<file path="src/rtl/if_fetch_stage_pkg.sv">
// Shared definitions for the MIPS instruction-fetch stage: FSM states, NOP word, default vectors.
package if_fetch_stage_pkg;

  typedef enum logic [1:0] {
    IF_IDLE  = 2'd0,
    IF_FETCH = 2'd1,
    IF_HOLD  = 2'd2,
    IF_DRAIN = 2'd3
  } if_state_e;

  localparam logic [31:0] NOP_INSTR    = 32'h0000_0000;
  localparam logic [31:0] DEF_RESET_PC = 32'h0040_0000;
  localparam logic [31:0] DEF_EXC_PC   = 32'h8000_0180;

endpackage

</file>
<file path="src/rtl/if_fetch_stage_ifid_reg.sv">
// IF/ID pipeline register: flush beats stall beats load; with none of them a bubble is inserted.
module ifid_reg
  import if_fetch_stage_pkg::*;
(
  input  logic        i_clk,
  input  logic        i_rst_n,
  input  logic        i_load,
  input  logic        i_stall,
  input  logic        i_flush,
  input  logic [31:0] i_instr,
  input  logic [31:0] i_pc,
  output logic        o_valid,
  output logic [31:0] o_instr,
  output logic [31:0] o_pc,
  output logic [31:0] o_pc4
);

  logic        r_valid;
  logic [31:0] r_instr;
  logic [31:0] r_pc;
  logic [31:0] r_pc4;

  // A bubble only clears valid/instr; the PC fields keep their last value.
  always_ff @(posedge i_clk) begin
    if (!i_rst_n) begin
      r_valid <= 1'b0;
      r_instr <= NOP_INSTR;
      r_pc    <= '0;
      r_pc4   <= '0;
    end else if (i_flush) begin
      r_valid <= 1'b0;
      r_instr <= NOP_INSTR;
    end else if (i_stall) begin
      r_valid <= r_valid;
    end else if (i_load) begin
      r_valid <= 1'b1;
      r_instr <= i_instr;
      r_pc    <= i_pc;
      r_pc4   <= i_pc + 32'd4;
    end else begin
      r_valid <= 1'b0;
      r_instr <= NOP_INSTR;
    end
  end

  assign o_valid = r_valid;
  assign o_instr = r_instr;
  assign o_pc    = r_pc;
  assign o_pc4   = r_pc4;

endmodule

</file>
<file path="src/rtl/if_fetch_stage.sv">
// MIPS instruction-fetch stage: PC register, imem req/rvalid FSM, hold buffer, redirect, IF/ID register.
// Optional IF_MISALIGN_EN: misaligned PC loads trap to EXC_PC and raise if_misalign_o/if_badaddr_o.
module if_fetch_stage
  import if_fetch_stage_pkg::*;
#(
  parameter logic [31:0] RESET_PC = DEF_RESET_PC,
  parameter logic [31:0] EXC_PC   = DEF_EXC_PC
) (
  input  logic        clk,
  input  logic        rst_n,
  input  logic [31:0] newpc,
  input  logic        stall_i,
  input  logic        flush_i,
  output logic        imem_req,
  output logic [31:0] imem_addr,
  input  logic        imem_rvalid,
  input  logic [31:0] imem_rdata,
  output logic [31:0] pc_o,
  output logic        ifid_valid,
  output logic [31:0] ifid_instr,
  output logic [31:0] ifid_pc,
`ifdef IF_MISALIGN_EN
  output logic        if_misalign_o,
  output logic [31:0] if_badaddr_o,
`endif
  output logic [31:0] ifid_pc4
);

  if (RESET_PC[1:0] != 2'b00 || EXC_PC[1:0] != 2'b00) begin : g_bad_vector
    $error("if_fetch_stage: RESET_PC and EXC_PC must be word aligned");
  end

  if_state_e   r_state;
  logic [31:0] r_pc;
  logic [31:0] r_hold_buf;
  logic [31:0] r_redirect;
`ifdef IF_MISALIGN_EN
  logic        r_misalign;
  logic [31:0] r_badaddr;
`endif

  logic        w_complete;
  logic        w_pc_load;
  logic [31:0] w_pc_next;
  logic        w_ifid_load;
  logic [31:0] w_ifid_instr;

  always_comb begin
    w_complete = (r_state == IF_FETCH) && imem_rvalid;
    w_pc_load  = 1'b0;
    w_pc_next  = newpc;
    case (r_state)
      IF_FETCH: w_pc_load = imem_rvalid && (flush_i || !stall_i);
      IF_HOLD:  w_pc_load = flush_i || !stall_i;
      IF_DRAIN: begin
        // A flush coinciding with the drained response wins over the stored redirect.
        w_pc_load = imem_rvalid;
        w_pc_next = flush_i ? newpc : r_redirect;
      end
      default:  w_pc_load = 1'b0;
    endcase
    w_ifid_load  = w_complete || (r_state == IF_HOLD);
    w_ifid_instr = (r_state == IF_HOLD) ? r_hold_buf : imem_rdata;
  end

  always_ff @(posedge clk) begin
    if (!rst_n) begin
      r_state    <= IF_IDLE;
      r_pc       <= RESET_PC;
      r_hold_buf <= '0;
      r_redirect <= '0;
`ifdef IF_MISALIGN_EN
      r_misalign <= 1'b0;
      r_badaddr  <= '0;
`endif
    end else begin
`ifdef IF_MISALIGN_EN
      r_misalign <= 1'b0;
      if (w_pc_load) begin
        if (w_pc_next[1:0] != 2'b00) begin
          r_pc       <= EXC_PC;
          r_misalign <= 1'b1;
          r_badaddr  <= w_pc_next;
        end else begin
          r_pc <= w_pc_next;
        end
      end
`else
      if (w_pc_load) r_pc <= {w_pc_next[31:2], 2'b00};
`endif
      case (r_state)
        IF_IDLE:  r_state <= IF_FETCH;
        IF_FETCH: begin
          if (flush_i && !imem_rvalid) begin
            r_redirect <= newpc;
            r_state    <= IF_DRAIN;
          end else if (imem_rvalid && stall_i && !flush_i) begin
            r_hold_buf <= imem_rdata;
            r_state    <= IF_HOLD;
          end
        end
        IF_HOLD:  if (flush_i || !stall_i) r_state <= IF_FETCH;
        IF_DRAIN: begin
          if (flush_i)     r_redirect <= newpc;
          if (imem_rvalid) r_state    <= IF_FETCH;
        end
        default:  r_state <= IF_IDLE;
      endcase
    end
  end

  assign imem_req  = (r_state == IF_FETCH) || (r_state == IF_DRAIN);
  assign imem_addr = r_pc;
  assign pc_o      = r_pc;
`ifdef IF_MISALIGN_EN
  assign if_misalign_o = r_misalign;
  assign if_badaddr_o  = r_badaddr;
`endif

  ifid_reg u_ifid_reg (
    .i_clk   (clk),
    .i_rst_n (rst_n),
    .i_load  (w_ifid_load),
    .i_stall (stall_i),
    .i_flush (flush_i),
    .i_instr (w_ifid_instr),
    .i_pc    (r_pc),
    .o_valid (ifid_valid),
    .o_instr (ifid_instr),
    .o_pc    (ifid_pc),
    .o_pc4   (ifid_pc4)
  );

endmodule

</file>
<file path="config.mk">
export PLATFORM = ihp-sg13g2
export DESIGN_NAME = if_fetch_stage
export DESIGN_NICKNAME = d
export VERILOG_FILES = /design/src/rtl/if_fetch_stage_pkg.sv /design/src/rtl/if_fetch_stage_ifid_reg.sv /design/src/rtl/if_fetch_stage.sv
export SDC_FILE = /design/constraint.sdc
export NUM_CORES = 1
export LEC_CHECK = 0
export ABC_AREA = 1
export BUFFER_PORTS_ARGS = -buffer_cell sg13g2_buf_4
export CAP_MARGIN = 30
export CORE_MARGIN = 22
export CORE_UTILIZATION = 30
export DETAILED_ROUTE_END_ITERATION = 7
export GPL_TIMING_DRIVEN = 0
export REMOVE_ABC_BUFFERS = 1
export SLEW_MARGIN = 25
export SYNTH_ARGS = -nofsm -noshare
export SYNTH_HDL_FRONTEND = slang
export SYNTH_SLANG_ARGS = --single-unit
</file>
<file path="constraint.sdc">
create_clock -name clk -period 4.2 [get_ports clk]
set_input_delay 0.21 -clock clk [delete_from_list [all_inputs] [get_ports clk]]
set_output_delay 0.21 -clock clk [all_outputs]
set_load 0.01 [all_outputs]
</file>
==> impl_metrics.py, run 1 <==
metrics = {
    "clocking": {
        "cts_buffers": 49,
        "cts_hold_buf": 0,
        "cts_root_buffer": "buf_8",
        "cts_setup_buffers": 0,
        "path_clk_slew_ns": 0.03,
        "tritoncts": "done",
        "clock_tree.buffer_depth": 3,
        "clock_latency_ns": 0.37,
        "cts.sinks": 187,
        "htreeDepth": 5,
        "cts.repair.resized": 0,
    },
    "global_routing": {
        "antenna_found_initial": 0,
        "grt_util_all_layers_pct": 7.23,
        "grt_pass1_vias": 8310,
        "grt_overflow": 0,
        "grt_max_degree": 17,
        "grt_pass1_wl_mm": 62.3,
    },
    "floorplanning": {
        "initial_core_util_pct": 30.3,
        "core_area_mm2": 0.0535,
        "die_area_mm2": 0.0764,
        "row_count": 61,
        "n_tap_cell": 0,
        "pin_count": 231,
        "dieHeight_um": 276,
        "die_w_um": 276,
    },
    "finish": {
        "drive_above_1_share_pct": 18.9,
        "fillCellCount": 3301,
        "fin_cells": 1512,
        "synthToLayoutAreaGrowth_pct": 37.7,
        "finalNetCount": 1578,
        "diodes": 0,
        "fin_util_pct": 41.7,
        "final_area_mm2": 0.0223,
    },
    "routing": {
        "ant_nets": 0,
        "wirelength_mm": 42.3,
        "drc": 0,
        "num_vias": 8042,
        "drt_iter0_drc": 313,
        "wire_per_inst_um": 28.0,
        "vias_per_cell": 5.32,
        "dr.pass1.iters": 5,
    },
    "outcome": {
        "run_status": "complete, but fails checks",
        "violations": "max-fanout violations",
    },
    "setup_path": {
        "critPathLaunchType": "flip-flop",
        "crit_required_ns": 4.45,
        "critPathKind": "flip-flop to flip-flop",
        "worstPathArrival_ns": 3.41,
        "cp-end-kind": "flip-flop",
        "cp_max_fo": 8,
    },
    "logic_synthesis": {
        "synth_cell_types": 27,
        "syn-cell-area_mm2": 0.0162,
        "synth.area.top_cells": "dfrbpq_1 (57%), o21ai_1 (12%), a21oi_1 (10%)",
        "yosysTopAreaCell": "dfrbpq_1",
        "synth.yosys.seq_area_share_pct": 56.5,
        "synth_top_area_share_pct": 56.5,
        "avgSynthCellArea_um2": 15.5,
        "postSynthCellCount": 1045,
        "ys_ff_latch": 187,
        "synth_ff_type": "dfrbpq_1",
        "yosysWarningCount": 1,
    },
    "placement": {
        "finalWeightedCongestion": 0.578,
        "dpl-instance-area_mm2": 0.0208,
        "dp_cells": 1458,
        "portBuffers": 220,
        "dp_hpwl_mm": 34.0,
    },
    "job": {
        "max_cap_viol_count": 0,
    },
    "timing": {
        "final_hold_viol_count": 0,
        "fmax_mhz": 317,
        "drv_fanout": 1,
        "setup_tns_ns": 0,
        "worst_pin_slew_ns": 0.441,
        "min_period_over_period_pct": 75.2,
        "rsz0062_at_grt": "no",
        "max_slew_margin_pct": 82.4,
        "finalCriticalPeriod_ns": 3.16,
        "clock_skew_ns": 0.00277,
        "slew_viol_final": 0,
        "final-setup-viol-count": 0,
    },
    "min_path": {
        "hp-class": "input port to flip-flop",
    },
    "pwr": {
        "power_density_mw_per_mm2": 212,
        "peakVddDrop_mv": 4.13,
        "power_leakage_nw": 2090,
    },
}
cell type report:
type | instances | area [um2] | area share (%)
Timing Repair Buffer | 334 | 4020 | 18.0
Sequential cell | 187 | 9160 | 41.1
Clock buffer | 49 | 1500 | 6.74
Clock inverter | 5 | 27.2 | 0.122
Inverter | 109 | 597 | 2.68
Multi-Input combinational cell | 633 | 5580 | 25.0
Tie cell | 195 | 1420 | 6.34
path summary, 6_finish.rpt:
kind	start	endpoint	slack, ns	cells after the start
setup / recovery	r_state[0]$_SDFFE_PN0P_	u_ifid_reg.o_pc4[31]$_SDFFE_PN0P_	1.04	21
hold reg to reg	r_redirect[8]$_SDFFE_PN0P_	r_redirect[8]$_SDFFE_PN0P_	0.29	2
hold / removal	stall_i	u_ifid_reg.o_instr[30]$_SDFFE_PP0N_	0.03	3
setup reg to reg	r_state[0]$_SDFFE_PN0P_	u_ifid_reg.o_pc4[31]$_SDFFE_PN0P_	1.04	21
per-layer routing:
metal	wire (um)	GRT usage [%]	vias to the layer above
Metal1	-	-	4292
Metal2	21200	16.5	3647
Metal3	20700	12.8	103
Metal4	428	0	0
Metal5	0	0	-
sequential cells by signal, summed over array words and instances, names as in the netlist:
name and cells:
r_hold_buf 32, u_ifid_reg.o_instr 32, imem_addr 30, r_redirect 30
u_ifid_reg.o_pc4 30, u_ifid_reg.o_pc 30, r_state 2, u_ifid_reg.o_valid 1
cell usage after synthesis (4+ instances only):
master / instances
nor2_2: 4
nand4_1: 6
o21ai_1: 207
nand3_1: 5
nor3_1: 11
xnor2_1: 19
nor2_1: 26
dfrbpq_1: 187
a21oi_1: 181
nand2_1: 156
inv_1: 107
nand2_2: 6
buf_1: 110
worst max-delay path, stage by stage, from the launching register on:
cell and delay, ns:
dfrbpq_1 0.22, inv_1 0.06, nand2_1 0.05, buf_1 0.17
buf_1 0.21, buf_1 0.17, buf_1 0.17, nand2_1 0.08
nand2_1 0.10, nor2_1 0.19, buf_1 0.21, buf_1 0.21
buf_1 0.17, buf_1 0.19, inv_1 0.07, buf_1 0.15
buf_1 0.19, nor2_1 0.15, inv_1 0.11, nand3_1 0.06
nand2_1 0.05, nor2b_1 0.06
power breakdown:
part           switching, mW  total, mW  internal [mW]
registers             0.0460       2.58           2.54
clock network          0.587       1.72           1.13
logic                  0.246      0.429          0.182
placed cells by master, fill, tap and decap left out:
cell      netlist  layout
buf_4           2     220
o21ai_1       207     207
dfrbpq_1      187     187
tiehi           1     187
a21oi_1       181     181
nand2_1       156     156
buf_1         110     114
inv_1         107     112
buf_8           0      33
nor2_1         26      26
xnor2_1        19      19
buf_16          0      16
nor3_1         11      11
tielo           1       8
nand4_1         6       6
nand2_2         6       6
nand3_1         5       5
nor2_2          4       4
nor3_2          3       3
inv_2           2       2
nor2b_1         2       2
and2_1          1       1
nor2b_2         1       1
a21oi_2         1       1
a22oi_1         1       1
nor4_1          1       1
nand3b_1        1       1
nand2b_1        1       1
kinds of logic (layout without fill, tap and decap cells):
family / count (synthesis) / in the layout / synth area share, %
compound gates: 390 / 390 / 21.9
simple gates: 224 / 224 / 10.9
buf+inv: 223 / 497 / 8.90
flops: 187 / 187 / 56.5
xor+xnor: 19 / 19 / 1.70
other cells: 2 / 195 / 0.0896
through the flow:
stage | total power [mW] | setup slack, ns | hold slack (ns)
floorplan | 2.77 | -0.561 | 0.270
global placement | 3.01 | -3.61 | 0.283
detailed placement | 3.04 | 0.914 | 0.285
global route | 4.90 | 0.589 | 0.00731
CTS | 4.77 | 0.891 | 0.00117
finish | 4.73 | 1.04 | 0.0269
Power figures use the tool's default switching activity.
==> run 2: changes to the inputs <==
Clock period 4.2 ns to 3.15 ns, I/O delays scaled along.
==> run 2 against run 1 <==
Against the previous run:
- the flow still finishes with violations (max-fanout violations)
- clock skew grew 0.00053 ns
- critical path depth is the same
- cell count grew 2.2%
- via count grew 1.3%
- sequential power grew 33%
- clock power grew 34%
- count of clock-buffer cells in the layout is the same
- first-iteration DRC count grew 2.6%
==> impl_metrics.py, run 2 (same netlist as run 1, synthesis figures left out) <==
metrics = {
    "outcome": {
        "run_status": "complete, but fails checks",
        "violations": "max-fanout violations",
    },
    "setup_path": {
        "cp_max_fo": 8,
        "r2r-start": "r_state[0]$_SDFFE_PN0P_",
        "crit_required_ns": 3.40,
        "worstPathArrival_ns": 3.02,
        "cp-end-kind": "flip-flop",
        "startpoint": "r_state[0]$_SDFFE_PN0P_",
        "critPathKind": "flip-flop to flip-flop",
        "critPathLaunchType": "flip-flop",
    },
    "routing": {
        "drt_iter0_drc": 321,
        "num_vias": 8150,
        "wirelength_mm": 42.8,
        "drc": 0,
        "dr.pass1.iters": 4,
        "wire_per_inst_um": 27.7,
        "ant_nets": 0,
        "vias_per_cell": 5.28,
    },
    "timing": {
        "setup_tns_ns": 0,
        "worst_pin_slew_ns": 0.443,
        "clock_skew_ns": 0.00329,
        "finalHoldWorstSlack_ns": 0.0773,
        "finalCriticalPeriod_ns": 2.77,
        "min_period_over_period_pct": 88.0,
        "rsz0062_at_grt": "no",
        "drv_fanout": 1,
        "fmax_mhz": 361,
        "slew_viol_final": 0,
        "final_hold_viol_count": 0,
        "final-setup-viol-count": 0,
        "max_slew_margin_pct": 82.3,
    },
    "clocking": {
        "cts_buffers": 49,
        "tritoncts": "done",
        "clock_tree.buffer_depth": 3,
        "cts_root_buffer": "buf_8",
        "htreeDepth": 5,
        "cts.sinks": 187,
        "clock_latency_ns": 0.37,
        "cts_setup_buffers": 0,
        "path_clk_slew_ns": 0.03,
    },
    "floorplanning": {
        "pin_count": 231,
        "row_count": 61,
        "n_tap_cell": 0,
        "dieHeight_um": 276,
        "die_area_mm2": 0.0764,
        "core_area_mm2": 0.0535,
        "initial_core_util_pct": 30.3,
        "die_w_um": 276,
    },
    "pwr": {
        "power_density_mw_per_mm2": 277,
        "power_leakage_nw": 2070,
        "peakVddDrop_mv": 5.52,
    },
    "min_path": {
        "hp-class": "input port to flip-flop",
        "min_from": "imem_rvalid",
    },
    "placement": {
        "finalWeightedCongestion": 0.578,
        "portBuffers": 220,
        "dp_hpwl_mm": 34.0,
    },
    "global_routing": {
        "grt_overflow": 0,
        "grt_util_all_layers_pct": 7.34,
        "antenna_found_initial": 0,
        "grt_pass1_wl_mm": 63.3,
        "grt_pass1_vias": 8471,
        "grt_max_degree": 17,
    },
    "job": {
        "max_cap_viol_count": 0,
    },
    "finish": {
        "synthToLayoutAreaGrowth_pct": 41.1,
        "finalNetCount": 1611,
        "fillCellCount": 3251,
        "diodes": 0,
        "drive_above_1_share_pct": 19.0,
        "multiInputGateArea_mm2": 0.00559,
        "final_cell_mix": "buf_4 (220), o21ai_1 (207), dfrbpq_1 (187), tiehi (187), a21oi_1 (181)",
        "regArea_mm2": 0.00916,
        "final_common_cell": "buf_4",
    },
}
==> run 2: changes by cell type in the layout (fill, tap and decap cells not counted), sizes merged <==
cell,delta
dlygate4sd3,+33
==> run 2: cell type report <==
| type | count | share of cell area, % |
|---|---|---|
| Multi-Input combinational cell | 633 | 24.4 |
| Inverter | 109 | 2.61 |
| Tie cell | 195 | 6.19 |
| Sequential cell | 187 | 40.1 |
| Timing Repair Buffer | 367 | 20.0 |
| Clock inverter | 5 | 0.119 |
| Clock buffer | 49 | 6.58 |
==> run 2: worst paths after layout <==
kind	endpoint	slack (ns)	cells past startpoint
setup / recovery	u_ifid_reg.o_pc4[31]$_SDFFE_PN0P_	0.38	21
hold / removal	r_state[1]$_SDFFE_PN0P_	0.08	5
setup reg to reg	u_ifid_reg.o_pc4[31]$_SDFFE_PN0P_	0.38	21
hold reg to reg	r_redirect[8]$_SDFFE_PN0P_	0.29	2
==> run 2: metal layers <==
layer / global-route usage, % / up-vias / wire length [um]
Metal1: - / 4357 / -
Metal2: 16.8 / 3687 / 21500
Metal3: 12.9 / 106 / 20800
Metal4: 0 / 0 / 536
Metal5: 0 / - / 0
==> run 2: where the power goes <==
group          internal [mW]  switching [mW]
clock                   1.51           0.784
sequential              3.38          0.0611
combinational          0.265           0.335
total                   5.16            1.18
==> run 2: critical path, cell delays in order, from the launching register on <==
cell      delay, ns
dfrbpq_1       0.22
inv_1          0.06
nand2_1        0.05
buf_1          0.16
buf_2          0.17
buf_1          0.15
buf_2          0.14
nand2_1        0.07
nand2_1        0.11
nor2_2         0.13
buf_2          0.16
buf_2          0.15
buf_1          0.16
buf_2          0.16
inv_1          0.05
buf_1          0.14
buf_2          0.17
nor2_1         0.13
inv_1          0.10
nand3_1        0.06
nand2_1        0.05
nor2b_1        0.06
==> run 2: through the flow <==
stage / setup WS [ns] / cell area [um2] / util [%] / total power [mW] / instances
4_1_cts: 0.0315 / 22900 / 42.8 / 6.39 / 1545
2_1_floorplan: -1.61 / 16800 / - / 3.70 / 1124
3_3_place_gp: -4.66 / 19900 / 37.3 / 4.01 / 1344
5_1_grt: 0.0287 / 22900 / 42.8 / 6.57 / 1545
3_5_place_dp: -0.136 / 20800 / 38.9 / 4.05 / 1458
6_report: 0.378 / 22900 / 42.8 / 6.34 / 1545
==> run 2: repair_timing <==
action | in CTS | in global routing
resized for setup | 3 | 4
hold endpoints to repair | 33 | 0
cloned | 0 | 0
hold buffers | 33 | 0
setup endpoints to repair | 3 | 5
==> run 3: changes to the inputs <==
Settings changed: CELL_PAD_IN_SITES_DETAIL_PLACEMENT from default to 1, CELL_PAD_IN_SITES_GLOBAL_PLACEMENT from default to 1, HOLD_SLACK_MARGIN from default to 0.03, PLACE_DENSITY_LB_ADDON from default to 0.1.
==> run 3 against run 2 <==
Against the previous run:
- the run still ends with max-fanout violations unresolved
- total power grew 0.18%
- count of clock-buffer cells in the layout is the same
- clock power is essentially flat
- routed wire length rose by 2.6%
- combinational power is essentially flat
- fmax up 3.7%
- worst hold slack better by 0.011 ns
- flip-flop and latch count unchanged
- cell area hardly changed
- global-route usage grew 0.31 points
- sequential share of layout area is essentially flat
- largest cell class unchanged
==> impl_metrics.py, run 3 (same netlist as run 1, synthesis figures left out) <==
metrics = {
    "routing": {
        "dr_wl_metal4_um": 95,
        "dr.pass1.iters": 4,
        "num_vias": 8032,
        "wire_per_inst_um": 28.4,
        "wirelength_mm": 43.9,
        "wl_metal3_mm": 20.7,
        "vias_per_cell": 5.19,
        "ant_nets": 0,
        "drc": 0,
        "drt_iter0_drc": 196,
        "drt-metal2-wl_mm": 23.1,
    },
    "finish": {
        "fin_cells": 1547,
        "drive_above_1_share_pct": 18.5,
        "synthToLayoutAreaGrowth_pct": 41.1,
        "final_common_cell": "buf_4",
        "finalNetCount": 1613,
        "fin_util_pct": 42.7,
        "multiInputGateArea_mm2": 0.00558,
        "final_cell_mix": "buf_4 (220), o21ai_1 (207), dfrbpq_1 (187), tiehi (187), a21oi_1 (181)",
        "diodes": 0,
        "fillCellCount": 3772,
        "regArea_mm2": 0.00916,
    },
    "timing": {
        "final-setup-viol-count": 0,
        "min_period_over_period_pct": 84.8,
        "max_slew_margin_pct": 80.9,
        "worst_pin_slew_ns": 0.478,
        "setup_tns_ns": 0,
        "finalCriticalPeriod_ns": 2.67,
        "fmax_mhz": 374,
        "slew_viol_final": 0,
        "finalHoldWorstSlack_ns": 0.0879,
        "drv_fanout": 1,
        "final_hold_viol_count": 0,
        "rsz0062_at_grt": "no",
        "clock_skew_ns": 0.00601,
    },
    "placement": {
        "finalWeightedCongestion": 0.549,
        "portBuffers": 220,
        "dp_cells": 1461,
        "dp_hpwl_mm": 34.8,
    },
    "pwr": {
        "peakVddDrop_mv": 4.35,
        "power_leakage_nw": 1930,
        "power_density_mw_per_mm2": 278,
    },
    "global_routing": {
        "grt_pass1_vias": 8913,
        "grt_overflow": 0,
        "grt_pass1_wl_mm": 66.3,
        "grt_max_degree": 17,
        "antenna_found_initial": 0,
        "grt_util_all_layers_pct": 7.65,
    },
    "floorplanning": {
        "row_count": 61,
        "dieHeight_um": 276,
        "initial_core_util_pct": 30.3,
        "die_area_mm2": 0.0764,
        "n_tap_cell": 0,
        "die_w_um": 276,
        "core_area_mm2": 0.0535,
        "pin_count": 231,
    },
    "clocking": {
        "cts_setup_buffers": 0,
        "cts_hold_buf": 32,
        "clock_latency_ns": 0.38,
        "htreeDepth": 5,
        "cts_root_buffer": "buf_8",
        "cts.repair.resized": 0,
        "tritoncts": "done",
        "path_clk_slew_ns": 0.03,
        "clock_tree.buffer_depth": 3,
        "cts_buffers": 49,
        "cts.sinks": 187,
    },
    "setup_path": {
        "critPathLaunchType": "flip-flop",
        "crit_path_frequent_cell": "nand2_2",
        "cp_slowest_stage_delay_ns": 0.46,
        "critPathSlowestCell": "nand4_1",
        "cp_max_fo": 6,
        "critPathKind": "flip-flop to flip-flop",
        "cp-end-kind": "flip-flop",
        "r2r_slack_ns": 0.48,
        "worstPathCellList": "nand2_2 > nor3_2 > nand4_1 > nor3_2 > nand4_1 > nor3_2 > nand2_2 > nor2_2 > nand2_2 > nand2_2 > nand2_2 > nor2_2 > nor2_2",
        "worstPathArrival_ns": 2.93,
        "crit_required_ns": 3.40,
    },
    "outcome": {
        "run_status": "complete, but fails checks",
        "violations": "max-fanout violations",
    },
    "min_path": {
        "hp-class": "input port to flip-flop",
    },
    "job": {
        "max_cap_viol_count": 0,
    },
}
==> run 3: changes by cell type in the layout (fill, tap and decap cells not counted), sizes merged <==
cell / previous run / this run
buf: 383 / 386
dlygate4sd3: 33 / 32
==> run 3: cell type report <==
| cell class | count | area share, % |
|---|---|---|
| timing repair buffer | 369 | 20.0 |
| sequential | 187 | 40.1 |
| clock inverter | 5 | 0.119 |
| inverter | 109 | 2.61 |
| clock buffer | 49 | 6.58 |
| multi-input combinational | 633 | 24.4 |
| tie | 195 | 6.19 |
==> run 3: worst paths after layout <==
check                                            startpoint                                 to  cells after the start
worst min register to register  r_redirect[18]$_SDFFE_PN0P_        r_redirect[18]$_SDFFE_PN0P_                      2
worst max register to register    imem_addr[2]$_SDFFE_PN0P_  u_ifid_reg.o_pc4[30]$_SDFFE_PN0P_                     13
worst min-delay path                            imem_rvalid            r_state[1]$_SDFFE_PN0P_                      5
worst max-delay path              imem_addr[2]$_SDFFE_PN0P_  u_ifid_reg.o_pc4[30]$_SDFFE_PN0P_                     13
==> run 3: metal layers <==
metal | vias up | GRT usage (%) | share of wire (%)
Metal1 | 4374 | - | -
Metal2 | 3635 | 18.0 | 53
Metal3 | 23 | 13.1 | 47
Metal4 | 0 | 0 | 0.22
Metal5 | - | 0 | 0
==> run 3: report_power, final <==
group | internal, mW | switching [mW]
Clock | 1.51 | 0.798
Combinational | 0.265 | 0.333
Sequential | 3.38 | 0.0618
Total | 5.16 | 1.19
==> run 3: worst max-delay path: cells and delay by family, from the launching register on <==
kind / cells / cell delay [ns]
flip-flops: 1 / 0.26
AND/OR/NAND/NOR: 13 / 2.30
==> run 3: metrics by stage <==
stage	setup WS, ns	cell area (um2)	power [mW]
floorplan	-1.61	16800	3.70
global placement	-4.64	19900	4.02
detailed placement	0.425	20800	4.06
CTS	0.383	22900	6.42
global route	0.130	22900	6.60
finish	0.477	22900	6.35
